**src/rtl/ps2_event_queue.sv**
```systemverilog
// PS/2 Set-2 scan-code parser feeding a key-event FIFO.
// Tracks prefixes, modifiers, caps lock and repeat suppression.
module ps2_event_queue #(
    parameter int DEPTH           = 8,
    parameter int EMIT_BREAKS     = 0,
    parameter int SUPPRESS_REPEAT = 1
) (
    input  logic                      CLOCK_50,
    input  logic                      reset,
    input  logic                      byte_valid,
    input  logic [7:0]                byte_data,
    input  logic                      evt_ready,
    input  logic                      clr_overflow,
    output logic                      evt_valid,
    output logic [7:0]                evt_code,
    output logic [6:0]                evt_ascii,
    output logic [4:0]                evt_flags,
    output logic [$clog2(DEPTH):0]    evt_count,
    output logic                      overflow
);

    localparam int AW = $clog2(DEPTH);
    localparam logic [AW:0] FULL_CNT = (AW+1)'(DEPTH);

    typedef enum logic [2:0] {
        S_IDLE, S_EXT, S_BRK, S_EXTBRK, S_SKIP
    } state_t;

    state_t      st_q, st_d;
    logic [2:0]  cnt_q, cnt_d;
    logic        done, d_brk, d_ext;

    logic        lsh_q, rsh_q, lct_q, rct_q;
    logic        caps_q, held_q;
    logic [8:0]  last_q;

    logic        ev_vld_q;
    logic [7:0]  ev_code_q;
    logic [6:0]  ev_ascii_q;
    logic [4:0]  ev_flags_q;

    logic [19:0]   mem_q [DEPTH];
    logic [AW-1:0] wr_q, rd_q;
    logic [AW:0]   cnt_fifo_q;
    logic          ovf_q;

    // Set-2 code to ASCII; letters follow shift^caps, others follow shift
    function automatic logic [6:0] to_ascii(
        input logic       ext,
        input logic [7:0] c,
        input logic       sh,
        input logic       cp
    );
        logic [6:0] lo;
        logic [6:0] hi;
        logic       alpha;
        lo = 7'h01;
        hi = 7'h01;
        if (ext) begin
            case (c)
                8'h75:   lo = 7'h02;
                8'h6B:   lo = 7'h03;
                8'h72:   lo = 7'h04;
                8'h74:   lo = 7'h05;
                default: lo = 7'h01;
            endcase
            hi = lo;
        end else begin
            case (c)
                8'h1C: lo = 7'h61;
                8'h32: lo = 7'h62;
                8'h21: lo = 7'h63;
                8'h23: lo = 7'h64;
                8'h24: lo = 7'h65;
                8'h2B: lo = 7'h66;
                8'h34: lo = 7'h67;
                8'h33: lo = 7'h68;
                8'h43: lo = 7'h69;
                8'h3B: lo = 7'h6A;
                8'h42: lo = 7'h6B;
                8'h4B: lo = 7'h6C;
                8'h3A: lo = 7'h6D;
                8'h31: lo = 7'h6E;
                8'h44: lo = 7'h6F;
                8'h4D: lo = 7'h70;
                8'h15: lo = 7'h71;
                8'h2D: lo = 7'h72;
                8'h1B: lo = 7'h73;
                8'h2C: lo = 7'h74;
                8'h3C: lo = 7'h75;
                8'h2A: lo = 7'h76;
                8'h1D: lo = 7'h77;
                8'h22: lo = 7'h78;
                8'h35: lo = 7'h79;
                8'h1A: lo = 7'h7A;
                8'h45: {lo, hi} = {7'h30, 7'h29};
                8'h16: {lo, hi} = {7'h31, 7'h21};
                8'h1E: {lo, hi} = {7'h32, 7'h40};
                8'h26: {lo, hi} = {7'h33, 7'h23};
                8'h25: {lo, hi} = {7'h34, 7'h24};
                8'h2E: {lo, hi} = {7'h35, 7'h25};
                8'h36: {lo, hi} = {7'h36, 7'h5E};
                8'h3D: {lo, hi} = {7'h37, 7'h26};
                8'h3E: {lo, hi} = {7'h38, 7'h2A};
                8'h46: {lo, hi} = {7'h39, 7'h28};
                8'h4E: {lo, hi} = {7'h2D, 7'h5F};
                8'h55: {lo, hi} = {7'h3D, 7'h2B};
                8'h41: {lo, hi} = {7'h2C, 7'h3C};
                8'h49: {lo, hi} = {7'h2E, 7'h3E};
                8'h4A: {lo, hi} = {7'h2F, 7'h3F};
                8'h29: {lo, hi} = {7'h20, 7'h20};
                8'h5A: {lo, hi} = {7'h0D, 7'h0D};
                8'h66: {lo, hi} = {7'h08, 7'h08};
                8'h0D: {lo, hi} = {7'h09, 7'h09};
                8'h76: {lo, hi} = {7'h1B, 7'h1B};
                default: {lo, hi} = {7'h01, 7'h01};
            endcase
        end
        alpha = !ext && (lo >= 7'h61) && (lo <= 7'h7A);
        if (alpha)
            return (sh ^ cp) ? (lo - 7'h20) : lo;
        return sh ? hi : lo;
    endfunction

    // Classify the incoming byte against the parser state
    always_comb begin
        st_d  = st_q;
        cnt_d = cnt_q;
        done  = 1'b0;
        d_brk = 1'b0;
        d_ext = 1'b0;
        if (byte_valid) begin
            unique case (st_q)
                S_IDLE: begin
                    if (byte_data == 8'hE0) begin
                        st_d = S_EXT;
                    end else if (byte_data == 8'hF0) begin
                        st_d = S_BRK;
                    end else if (byte_data == 8'hE1) begin
                        st_d  = S_SKIP;
                        cnt_d = 3'd7;
                    end else if (byte_data == 8'hAA || byte_data == 8'hFA ||
                                 byte_data == 8'hEE || byte_data == 8'hFC ||
                                 byte_data == 8'hFE || byte_data == 8'h00 ||
                                 byte_data == 8'hFF) begin
                        st_d = S_IDLE;
                    end else begin
                        done = 1'b1;
                    end
                end
                S_EXT: begin
                    if (byte_data == 8'hF0) begin
                        st_d = S_EXTBRK;
                    end else begin
                        st_d = S_IDLE;
                        if (byte_data != 8'h12 && byte_data != 8'h59) begin
                            done  = 1'b1;
                            d_ext = 1'b1;
                        end
                    end
                end
                S_BRK: begin
                    st_d  = S_IDLE;
                    done  = 1'b1;
                    d_brk = 1'b1;
                end
                S_EXTBRK: begin
                    st_d  = S_IDLE;
                    done  = 1'b1;
                    d_brk = 1'b1;
                    d_ext = 1'b1;
                end
                S_SKIP: begin
                    cnt_d = cnt_q - 3'd1;
                    if (cnt_q <= 3'd1)
                        st_d = S_IDLE;
                end
                default: st_d = S_IDLE;
            endcase
        end
    end

    logic       k_lsh, k_rsh, k_lct, k_rct, k_caps, k_mod;
    logic [8:0] key9;
    logic       rep, push_ev, shift, ctrl;

    assign key9    = {d_ext, byte_data};
    assign k_lsh   = !d_ext && byte_data == 8'h12;
    assign k_rsh   = !d_ext && byte_data == 8'h59;
    assign k_lct   = !d_ext && byte_data == 8'h14;
    assign k_rct   =  d_ext && byte_data == 8'h14;
    assign k_caps  = !d_ext && byte_data == 8'h58;
    assign k_mod   = k_lsh | k_rsh | k_lct | k_rct | k_caps;
    assign rep     = (SUPPRESS_REPEAT != 0) && key9 == last_q;
    assign push_ev = done && !k_mod &&
                     (d_brk ? (EMIT_BREAKS != 0) : !rep);
    assign shift   = lsh_q | rsh_q;
    assign ctrl    = lct_q | rct_q;

    // Parser state register
    always_ff @(posedge CLOCK_50 or negedge reset) begin
        if (!reset) begin
            st_q  <= S_IDLE;
            cnt_q <= 3'd0;
        end else begin
            st_q  <= st_d;
            cnt_q <= cnt_d;
        end
    end

    // Modifier, caps-lock and last-make tracking
    always_ff @(posedge CLOCK_50 or negedge reset) begin
        if (!reset) begin
            lsh_q  <= 1'b0;
            rsh_q  <= 1'b0;
            lct_q  <= 1'b0;
            rct_q  <= 1'b0;
            caps_q <= 1'b0;
            held_q <= 1'b0;
            last_q <= 9'd0;
        end else if (done) begin
            if (k_lsh) lsh_q <= !d_brk;
            if (k_rsh) rsh_q <= !d_brk;
            if (k_lct) lct_q <= !d_brk;
            if (k_rct) rct_q <= !d_brk;
            if (k_caps) begin
                if (d_brk) begin
                    held_q <= 1'b0;
                end else begin
                    if (!held_q) caps_q <= !caps_q;
                    held_q <= 1'b1;
                end
            end
            if (!k_mod) begin
                if (!d_brk)
                    last_q <= key9;
                else if (key9 == last_q)
                    last_q <= 9'd0;
            end
        end
    end

    // Event staging register, one cycle ahead of the FIFO write
    always_ff @(posedge CLOCK_50 or negedge reset) begin
        if (!reset) begin
            ev_vld_q   <= 1'b0;
            ev_code_q  <= 8'd0;
            ev_ascii_q <= 7'd0;
            ev_flags_q <= 5'd0;
        end else begin
            ev_vld_q <= push_ev;
            if (push_ev) begin
                ev_code_q  <= byte_data;
                ev_ascii_q <= to_ascii(d_ext, byte_data, shift, caps_q);
                ev_flags_q <= {d_brk, d_ext, ctrl, shift, caps_q};
            end
        end
    end

    logic pop, full, wr_en, drop;

    assign pop   = evt_valid && evt_ready;
    assign full  = cnt_fifo_q == FULL_CNT;
    assign wr_en = ev_vld_q && (!full || pop);
    assign drop  = ev_vld_q && full && !pop;

    // FIFO pointers, occupancy and sticky overflow
    always_ff @(posedge CLOCK_50 or negedge reset) begin
        if (!reset) begin
            wr_q       <= '0;
            rd_q       <= '0;
            cnt_fifo_q <= '0;
            ovf_q      <= 1'b0;
        end else begin
            if (wr_en) wr_q <= wr_q + 1'b1;
            if (pop)   rd_q <= rd_q + 1'b1;
            case ({wr_en, pop})
                2'b10:   cnt_fifo_q <= cnt_fifo_q + 1'b1;
                2'b01:   cnt_fifo_q <= cnt_fifo_q - 1'b1;
                default: cnt_fifo_q <= cnt_fifo_q;
            endcase
            if (drop)
                ovf_q <= 1'b1;
            else if (clr_overflow)
                ovf_q <= 1'b0;
        end
    end

    // FIFO storage
    always_ff @(posedge CLOCK_50) begin
        if (wr_en)
            mem_q[wr_q] <= {ev_code_q, ev_ascii_q, ev_flags_q};
    end

    logic [19:0] head;

    assign head      = mem_q[rd_q];
    assign evt_valid = cnt_fifo_q != '0;
    assign evt_code  = evt_valid ? head[19:12] : 8'd0;
    assign evt_ascii = evt_valid ? head[11:5]  : 7'd0;
    assign evt_flags = evt_valid ? head[4:0]   : 5'd0;
    assign evt_count = cnt_fifo_q;
    assign overflow  = ovf_q;

endmodule

```
**config.mk**
```make
export PLATFORM = asap7
export DESIGN_NAME = ps2_event_queue
export DESIGN_NICKNAME = d
export VERILOG_FILES = /design/src/rtl/ps2_event_queue.sv
export SDC_FILE = /design/constraint.sdc
export NUM_CORES = 1
export LEC_CHECK = 0
export BUFFER_PORTS_ARGS = -buffer_cell BUFx2_ASAP7_75t_R
export CORE_MARGIN = 0.5
export CORE_UTILIZATION = 65
export CORNER = WC
export DETAILED_ROUTE_END_ITERATION = 10
export PLACE_DENSITY = 0.94
export SLEW_MARGIN = 5
export SYNTH_ARGS = -nofsm -noshare
export SYNTH_HDL_FRONTEND = slang
export SYNTH_SLANG_ARGS = --single-unit
```
**constraint.sdc**
```tcl
# times in ps, capacitances in fF
create_clock -name CLOCK_50 -period 1053 [get_ports CLOCK_50]
set_clock_uncertainty 20 [all_clocks]
set_input_delay 105.3 -clock CLOCK_50 [delete_from_list [all_inputs] [get_ports CLOCK_50]]
set_output_delay 105.3 -clock CLOCK_50 [all_outputs]
set_load 3 [all_outputs]
```
Word level (Yosys, flattened, before mapping)

Memory sizes are Yosys's and may differ from the RTL's.
Cells that the tools add are included.

Register bits after elaboration: 53
Memory bits (writable): 160
Output and inout port bits: 26
Logic and storage cells: 207
Memories: 1

Memory list:

| memory | depth | bits a word | rd ports | clocked after memory_dff | wr ports | line | text |
|---|---|---|---|---|---|---|---|
| mem_q  | 8     | 20          | 1        | 0                        | 1        | 42   | `logic [19:0] mem_q [DEPTH];` |

Add/subtract/negate cells: 6
$lt $le $gt $ge: 3
Eq/ne operators: 79
Multiplexer cells: 47
Bitwise logic cells: 10
Reductions and logical operators: 44

Operators with widths:

| operator             | number |
|---|---|
| $pmux W7 S46         | 1 |
| $eq A8 B6 Y1 const B | 23 |
| $eq A8 B7 Y1 const B | 21 |
| $pmux W7 S20         | 1 |
| $eq A8 B5 Y1 const B | 9 |
| $eq A8 B8 Y1 const B | 9 |
| $mux W7              | 8 |
| $mux W3              | 8 |
| $mux W1              | 18 |
| $mux W9              | 2 |
| $logic_and A1 B1 Y1  | 14 |
| $pmux W3 S4          | 1 |
| $reduce_and A2 Y1    | 5 |
| $eq A9 B9 Y1         | 1 |
| $pmux W3 S3          | 1 |
| $eq A8 B4 Y1 const B | 1 |
| $logic_not A8 Y1     | 1 |
| $mux W8              | 1 |
| $ne A2 B2 Y1 const B | 4 |
| $ne A8 B5 Y1 const B | 1 |
| $ne A8 B7 Y1 const B | 1 |
| $pmux W4 S2          | 1 |
| $ge A7 B7 Y1 const B | 1 |
| $le A7 B7 Y1 const B | 1 |
| other kinds (31)     | 55 |

Longest topological paths before layout

Gate-level depths: netlist of the first run.

Depth after elaboration: 22
Depth in mapped cells: 13
Mapped depth without buffers: 10

Worst setup path before layout of the first run

Ideal clock, no wire load.

Kind: input-to-reg
Start point: in byte_data[5]
End point: reg ev_flags_q[3]
Setup time: 34.5 ps
Arrival: 555.8 ps
Data required time: 998.5 ps
Setup slack: 442.7 ps
Stages: 13
Path buffers: 3
Cell sequence: BUFx6f > INVx1 > AND3x1 > BUFx3 > AO221x2 > OA22x2 > NOR3x2 > AND2x4 > NAND2x2 > INVx3 > BUFx6f > NAND2x2 > OA21x2

Word-level cells in the longest chain between the ends: 15

Ends and longest elaborated chain:

| element                                                   | line     | text |
|---|---|---|
| from (decl)                                               | 11       | `input logic [7:0] byte_data,` |
| $ne A8 B5 Y1 (tied with other cells)                      | 156      | `if (byte_data != 8'h12 && byte_data != 8'h59) begin` |
| $logic_and A1 B1 Y1 or $logic_or A1 B1 Y1 (tied branches) | 156, 142 |  |
| $mux W1 or $logic_or A1 B1 Y1 (tied branches)             | 156, 142 |  |
| $mux W1 or $logic_or A1 B1 Y1 (tied branches)             | 152, 143 |  |
| $pmux W1 S2 or $logic_or A1 B1 Y1 (tied branches)         | 133, 143 |  |
| $mux W1 or $logic_or A1 B1 Y1 (tied branches)             | 132, 144 |  |
| $logic_not A1 Y1 or $logic_or A1 B1 Y1 (tied branches)    | --       |  |
| $logic_and A1 B1 Y1 (tied with other cells)               | 188      | `assign k_lsh = !d_ext && byte_data == 8'h12;` |
| $or A1 B1 Y1 or $mux W1 (tied branches)                   | 193, 139 |  |
| $or A1 B1 Y1 or $mux W1 (tied branches)                   | 193, 137 |  |
| $or A1 B1 Y1 or $mux W1 (tied branches)                   | 193, 135 |  |
| $or A1 B1 Y1 or $pmux W1 S3 (tied branches)               | 193, 133 |  |
| $logic_not A1 Y1 or $mux W1 (tied branches)               | --       |  |
| $logic_and A1 B1 Y1 (2 in series)                         | 195      | `assign push_ev = done && !k_mod &&` |
| to (signal assigned)                                      | 255      | `ev_flags_q <= {d_brk, d_ext, ctrl, shift, caps_q};` |
| to (decl)                                                 | 40       | `logic [4:0] ev_flags_q;` |

Several ways; a longest one is shown, not always the timed one.
A chain may end at the register's enable or synchronous reset.

Worst setup path after layout of the first run

Start point: reg rd_q[0]
End point: out evt_code[5]

Word-level cells in the longest chain between the ends: 2

Ends and longest elaborated chain:

| element                | line | text |
|---|---|---|
| from (decl)            | 43   | `logic [AW-1:0] wr_q, rd_q;` |
| from (signal assigned) | 276  | `if (pop) rd_q <= rd_q + 1'b1;` |
| $mem_v2 Z8 W20         | --   |  |
| $mux W8                | 299  | `assign evt_code = evt_valid ? head[19:12] : 8'd0;` |
| to (decl)              | 15   | `output logic [7:0] evt_code,` |

No other way between the ends.

==> results of run 1 <==
==> layer usage <==
layer | routed length, um | part of all wire (%) | GRT usage [%] | vias to the layer above
M3 | 1710 | 52 | 28.6 | 897
M5 | 72 | 2.2 | 2.26 | 0
M6 | 0 | 0 | 0 | 0
M4 | 421 | 13 | 1.81 | 96
M2 | 1110 | 33 | 32.4 | 6493
M1 | - | - | - | 4550
M7 | 0 | 0 | 0 | -
==> cell usage in the layout (no fill, tap or decap), types with 7 or more instances in the layout <==
cell type | netlist | routed
OAI21x1_ASAP7_75t_R | 7 | 7
XNOR2x2_ASAP7_75t_R | 21 | 21
AND2x2_ASAP7_75t_R | 65 | 65
BUFx2_ASAP7_75t_R | 117 | 77
OA211x2_ASAP7_75t_R | 87 | 87
AO21x1_ASAP7_75t_R | 41 | 41
AOI21x1_ASAP7_75t_R | 104 | 104
AO32x1_ASAP7_75t_R | 14 | 14
DFFASRHQNx1_ASAP7_75t_R | 53 | 53
NAND2x1_ASAP7_75t_R | 175 | 175
AND3x1_ASAP7_75t_R | 106 | 106
OA21x2_ASAP7_75t_R | 87 | 87
AND4x1_ASAP7_75t_R | 27 | 27
NOR2x1_ASAP7_75t_R | 19 | 19
OR4x1_ASAP7_75t_R | 12 | 12
TIEHIx1_ASAP7_75t_R | 1 | 53
DFFHQNx1_ASAP7_75t_R | 160 | 160
INVx1_ASAP7_75t_R | 125 | 126
BUFx8_ASAP7_75t_R | 0 | 23
OR3x1_ASAP7_75t_R | 47 | 47
==> worst max-delay path by stage <==
stage | startpoint | end | slack, ps | cells past startpoint
final | rd_q[0] | evt_code[5] | 247 | 6
after global routing | rd_q[0] | evt_code[3] | 218 | 6
after CTS | rd_q[0] | evt_code[3] | 258 | 6
after detailed placement | byte_data[1] | ev_flags_q[3] | 215 | 11
after global placement | byte_data[1] | ev_flags_q[3] | 237 | 11
after floorplan | byte_data[5] | ev_flags_q[3] | 443 | 13
==> flip-flops by register name, indices dropped and copies added (netlist names), 3 cells and up <==
name        cells
cnt_q           3
ev_ascii_q      7
evt_count       4
ev_code_q       8
st_q            3
wr_q            3
mem_q         160
last_q          9
rd_q            3
ev_flags_q      5
==> layout make-up <==
cell class	count	area, um^2
clock inverter	4	0.262
clock buffer	44	6.18
sequential	213	66.7
tap	120	3.50
inverter	128	5.69
fill	1236	83.4
timing repair buffer	67	4.99
multi-input combinational	869	89.3
tie	53	2.32
==> repair_timing <==
item	CTS	global route
endpoints found under the hold margin	22	2
gates resized for setup	0	0
hold buffers	6	1
==> kinds of logic (layout without fill, tap and decap cells) <==
| family | Yosys count | after routing | synth area share (%) |
|---|---|---|---|
| AOI/OAI and AO/OA | 369 | 369 | 24.6 |
| xor gates and xnor gates | 22 | 22 | 2.05 |
| adders and majority gates | 1 | 1 | 0.119 |
| buffers and inverters | 259 | 243 | 9.12 |
| DFF | 213 | 213 | 38.9 |
| other | 1 | 53 | 0.0255 |
| and+or+nand+nor | 477 | 477 | 25.3 |
==> worst register-to-register path, delay by kind of cell, from the launching register on <==
kind / cells / stage delay, ps
AOI/OAI and AO/OA: 5 / 307
and+or+nand+nor: 4 / 174
DFF: 1 / 154
buffers and inverters: 1 / 75
==> where the power goes <==
part	total [W]	internal [W]	switching [W]
registers	0.000382	0.000321	0.0000605
clock network	0.000151	0.0000848	0.0000665
logic	0.000441	0.000222	0.000218
total	0.000974	0.000628	0.000345
==> per-stage QoR <==
step	instance area [um^2]	instances	util [%]	hold WS, ps
floorplan	174	1394	-	55.8
global placement	172	1443	65.6	57.1
detailed placement	172	1443	65.6	58.2
CTS	179	1497	68.2	1.77
global route	179	1498	68.2	1.22
finish	179	1498	68.2	3.85
==> results.txt, run 1 <==
----------------------------------------------------
[Routing]
  Routed len/inst ... around 2.2 um
  Post-route DRC violation count ... 0
  DR pass1 iterations ... 4
  Number of antenna-violating nets in the routed design ... 0
  Via density per instance ... between 8 and 9
  Routed WL ... 3310 um
  Number of vias after detailed routing ... between 10000 and 15000
  First-iteration detailed-routing DRC count ... between 200 and 300

[Critical path]
  CP arrival ... just under 700 ps
  Launch instance of the worst register-to-register path ... st_q[2]
  Maximum cell stage delay along the critical path ... between 100 and 150 ps
  Critical setup path kind ... reg -> out
  Endpoint of the worst-slack reg-to-reg timing path ... ev_ascii_q[5]
  Worst Setup Start Kind ... register
  Crit Path Max Fanout ... 81
  CP max-delay cell ... DFFASRHQNx1_ASAP7_75t_R
  Depth of the worst register-to-register path ... 10
  Critical Path RT ... 928 ps
  Crit path capture type ... output port
  R2R setup slack ... 276 ps
  CP top delay family ... buffers and inverters
  Crit path cell chain ... BUFx5 -> NAND2x1 -> OA211x2 -> OR3x1 -> AND3x1 -> BUFx2
  Buf/Inv on CP ... 2

[Global route]
  Vias in the first global route ... 10700
  Maximum number of pins on one net before global-route repair ... slightly above 80
  Global-route wire length before repair ... between 5000 and 6000 um
  Gr usage total ... a little over an eighth
  Total gr overflow ... 0

[Logic synthesis]
  Synthesized instance count ... about 1300
  Cell area after technology mapping ... 172 um^2
  Post-synth top area share ... a little over a quarter
  Main area contributors after synthesis ... DFFHQNx1_ASAP7_75t_R (27%), DFFASRHQNx1_ASAP7_75t_R (12%), NAND2x1_ASAP7_75t_R (8.9%), AOI21x1_ASAP7_75t_R (7.1%), OA211x2_ASAP7_75t_R (5.9%)
  Sequential cell area fraction in the yosys report ... 38.9%
  Avg Synthesized Cell Area ... 0.128 um^2
  Number of warnings issued by yosys ... 1
  Number of unique standard cell types used by synthesis ... 44
  Register bit total from synthesis ... 213
  Prevailing post-synth register cell ... DFFHQNx1_ASAP7_75t_R
  Cell taking the most area after synthesis ... DFFHQNx1_ASAP7_75t_R
  Cell with the most instances after synthesis ... NAND2x1_ASAP7_75t_R
  Most instantiated cells after synthesis ... NAND2x1_ASAP7_75t_R (175), DFFHQNx1_ASAP7_75t_R (160), INVx1_ASAP7_75t_R (125)
  Async set-reset flop share out of synthesis ... 24.9%

[Outcome]
  Result of the run ... completed

[Clock tree]
  Clock Tree Root ... BUFx4_ASAP7_75t_R
  Clock tree from TritonCTS ... done
  Register clock-pin slew on the reported worst setup and hold paths ... about 24 ps
  Clock Latency Late Sink ... ~150 ps
  Number of buffers created by CTS ... 26
  Clock H-tree levels ... 1
  Sink Count ... about 210
  Post-CTS setup buffer count ... 0
  Clock buffer depth ... 3

[Timing]
  Count of final hold-check violations ... 0
  Number of pins exceeding their max-slew limit in the final report ... 0
  Number of setup violations in the final report ... 0
  Maximum clock rate ... 1.24 GHz
  RSZ-0062 raised after global routing ... no
  Post-route fraction of the period consumed by the critical path ... approximately 77%
  Post-route setup TNS ... 0 ps
  Relative max-transition margin ... roughly 18%
  Clock period minus worst slack ... 806 ps
  Pin slew with the least headroom to its limit ... 263 ps
  Final worst-path setup slack ... ~250 ps

[Final layout]
  Number of antenna repair diodes ... 0
  Layout Area Growth over Synthesis ... 4.21%
  Total Nets Final ... between 1000 and 1500
  Share of layout cells above drive strength 1 ... about 29%

[Job]
  Reported max-cap violation count ... 0

[Die]
  Vertical die dimension ... between 15 and 20 um
  Die outline width ... between 15 and 20 um
  Core area ... around 260 um^2
  Area of the die ... 298 um^2
  Number of placement rows ... 60
  Initial standard-cell utilization of the core ... between 60% and 70%
  Top Ports ... 39

[Placed design]
  HPWL Detailed ... roughly 2200 um
  Count of input and output buffers ... 38
  Routability Congestion ... about 0.59
  Post-Place Worst Slack ... about 210 ps

[Hold path]
  Tightest Hold Check Type ... in -> async

[Power and ir drop]
  Peak ir drop on the vdd network ... roughly 3.4 mV
  Leakage component of the power ... roughly 1900 nW
  Pwr Density ... 5440 nW/um^2
  PnR Total Power ... 0.000974 W

----------------------------------------------------
Note: power is estimated with default switching activity, not from simulation.
==> run 2: changes to the inputs <==
CORE_UTILIZATION = 57   (was 65)
PLACE_DENSITY = 0.88   (was 0.94)
clock period = 665 ps   (was 1053 ps; I/O delays follow)
==> run 2 against run 1 <==
Compared with the run above: total power up 61%; combinational power is 62% higher; core utilization is 6.6 points lower.
==> results.txt, run 2 (same netlist as run 1, synthesis figures left out) <==
----------------------------------------------------
[Outcome]
  Result of the run ... completed

[Power and ir drop]
  Sw Ratio ... roughly a third
  Reg power frac ... 38.4%
  Pwr Density ... about 8500 nW/um^2
  Clock power frac ... roughly 16%
  Combinational power share ... ~46%
  Leakage component of the power ... ~2000 nW
  Switching power of the nets ... around 0.00055 W
  Peak ir drop on the vdd network ... 2.71 mV
  P_int ... ~0.001 W

[Die]
  Area of the die ... 337 um^2
  Initial standard-cell utilization of the core ... around 58%
  Core area ... roughly 300 um^2
  Die outline width ... roughly 18 um
  Number of placement rows ... 64
  Top Ports ... 39
  Vertical die dimension ... 18.4 um

[Final layout]
  Number of standard cells in the final layout excluding fillers ... ~1600
  Largest registers in the final layout ... mem_q (160), last_q (9), ev_code_q (8)
  Total Nets Final ... between 1000 and 1500
  Most common cell after layout, fill and taps aside ... NAND2x1_ASAP7_75t_R
  Number of flip-flops under the largest register name ... 160
  Layout Area Growth over Synthesis ... 7.14%
  Number of antenna repair diodes ... 0
  Leading cell types in the layout, fill and taps excluded ... NAND2x1_ASAP7_75t_R (175), DFFHQNx1_ASAP7_75t_R (160), INVx1_ASAP7_75t_R (126), BUFx2_ASAP7_75t_R (109), AND3x1_ASAP7_75t_R (106)
  Register ranked first by flip-flop count ... mem_q
  Share of layout cells above drive strength 1 ... 31.6%
  Layout fillers ... roughly 1400

[Clock tree]
  Number of buffers created by CTS ... 27
  Sink Count ... between 200 and 250
  Clock buffer depth ... 3
  Clock Tree Root ... BUFx4_ASAP7_75t_R
  Clock Latency Late Sink ... between 100 and 150 ps
  Clock tree from TritonCTS ... done
  Register clock-pin slew on the reported worst setup and hold paths ... roughly 24 ps
  Clock H-tree levels ... 1

[Critical path]
  Crit Path Max Fanout ... 31
  CP max-delay cell ... DFFASRHQNx1_ASAP7_75t_R
  Critical Path RT ... around 580 ps
  Worst Setup Start Kind ... register
  Critical setup path kind ... reg -> out
  Crit path capture type ... output port
  Crit path cell chain ... BUFx6f -> BUFx10 -> NAND2x1 -> OA211x2 -> OR3x1 -> AND3x1 -> BUFx2
  CP arrival ... ~560 ps
  Maximum cell stage delay along the critical path ... approximately 110 ps

[Routing]
  Via density per instance ... slightly below 8
  Post-route DRC violation count ... 0
  Number of vias after detailed routing ... around 12000
  First-iteration detailed-routing DRC count ... roughly 310
  Routed len/inst ... approximately 2.2 um
  DR pass1 iterations ... 4
  Number of antenna-violating nets in the routed design ... 0
  Routed WL ... around 3400 um

[Timing]
  Post-route fraction of the period consumed by the critical path ... 97.1%
  Final worst-path setup slack ... 19.1 ps
  Clock period minus worst slack ... between 600 and 700 ps
  Tightest hold margin ... 13.4 ps
  RSZ-0062 raised after global routing ... yes
  Number of pins exceeding their max-slew limit in the final report ... 0
  Count of final hold-check violations ... 0
  Maximum clock rate ... about 1.5 GHz
  Number of setup violations in the final report ... 0
  Relative max-transition margin ... under 10%
  Pin slew with the least headroom to its limit ... roughly 290 ps

[Global route]
  Vias in the first global route ... about 11000
  Total gr overflow ... 0
  Maximum number of pins on one net before global-route repair ... around 70
  Gr usage total ... 12.3%
  Global-route wire length before repair ... approximately 5500 um

[Placed design]
  Placed instance count ... between 1000 and 1500
  Count of input and output buffers ... 38
  HPWL Detailed ... 2300 um
  Routability Congestion ... 0.601
  Post-Place Worst Slack ... approximately 29 ps

[Job]
  Reported max-cap violation count ... 0

[Hold path]
  Tightest Hold Check Type ... in -> reg

----------------------------------------------------
-- run 2: cell count changes in the layout (fill, tap and decap cells not counted) --
cell	previous run	this run
INVx5_ASAP7_75t_R	1	0
BUFx3_ASAP7_75t_R	1	12
BUFx4_ASAP7_75t_R	3	4
BUFx24_ASAP7_75t_R	1	0
BUFx2_ASAP7_75t_R	77	109
BUFx5_ASAP7_75t_R	2	1
BUFx10_ASAP7_75t_R	0	5
BUFx4f_ASAP7_75t_R	4	5
INVx3_ASAP7_75t_R	3	4
INVx6_ASAP7_75t_R	0	2
BUFx6f_ASAP7_75t_R	0	3
BUFx8_ASAP7_75t_R	23	24
-- run 2: final cells by class --
type	instances	area [um^2]	share of cell area (%)
multi-input combinational	869	89.3	48.5
sequential	213	66.7	36.3
timing repair buffer	119	9.42	5.12
clock buffer	44	6.34	3.45
inverter	128	5.69	3.09
tap	128	3.73	2.03
tie	53	2.32	1.26
clock inverter	6	0.467	0.254
-- run 2: final timing paths --
path / startpoint / to / slack, ps / cells past startpoint
max: rd_q[0] / evt_code[1] / 19 / 7
min: byte_data[1] / last_q[1] / 13 / 4
min in group asynchronous: reset / ev_code_q[1] / 16 / 5
max reg2reg: st_q[2] / ev_flags_q[3] / 62 / 11
min reg2reg: mem_q[3][16] / mem_q[3][16] / 58 / 1
max in group asynchronous: reset / evt_count[0] / 521 / 5
-- run 2: power groups by stage --
stage	logic [W]	clock network (W)	registers (W)
after global routing	0.000748	0.000261	0.000608
after global placement	0.000696	0	0.000608
after floorplan	0.000630	0	0.000583
final	0.000716	0.000249	0.000601
after detailed placement	0.000706	0	0.000611
after CTS	0.000712	0.000250	0.000601
-- run 2: what timing repair did --
action	CTS	global route
endpoints found under the setup margin	17	16
endpoints found under the hold margin	56	0
setup buffers	1	0
hold buffers	27	0
gates resized for setup	1	6
-- run 2: through the flow --
step | utilization [%] | area [um^2] | total power [W] | TNS, ps
2_1_floorplan | - | 174 | 0.00121 | 0
6_report | 61.6 | 184 | 0.00157 | 0
3_3_place_gp | 58.6 | 175 | 0.00130 | 0
3_5_place_dp | 58.6 | 175 | 0.00132 | 0
4_1_cts | 61.6 | 184 | 0.00156 | 0
5_1_grt | 61.6 | 184 | 0.00162 | -6.17
-- run 2: critical path: cells and delay by family, from the launching register on --
family / cells / cell delay, ps
AO/OA/AOI/OAI: 1 / 54
AND/OR/NAND/NOR: 3 / 96
flip-flops: 1 / 111
buffers and inverters: 3 / 141
-- run 2: metal layers --
layer | GRT usage [%] | up-vias | wire (um)
M6 | 0 | 0 | 0
M5 | 2.44 | 2 | 102
M1 | - | 4657 | -
M4 | 2.26 | 111 | 401
M7 | 0 | - | 0
M3 | 26.4 | 882 | 1780
M2 | 28.7 | 6706 | 1160
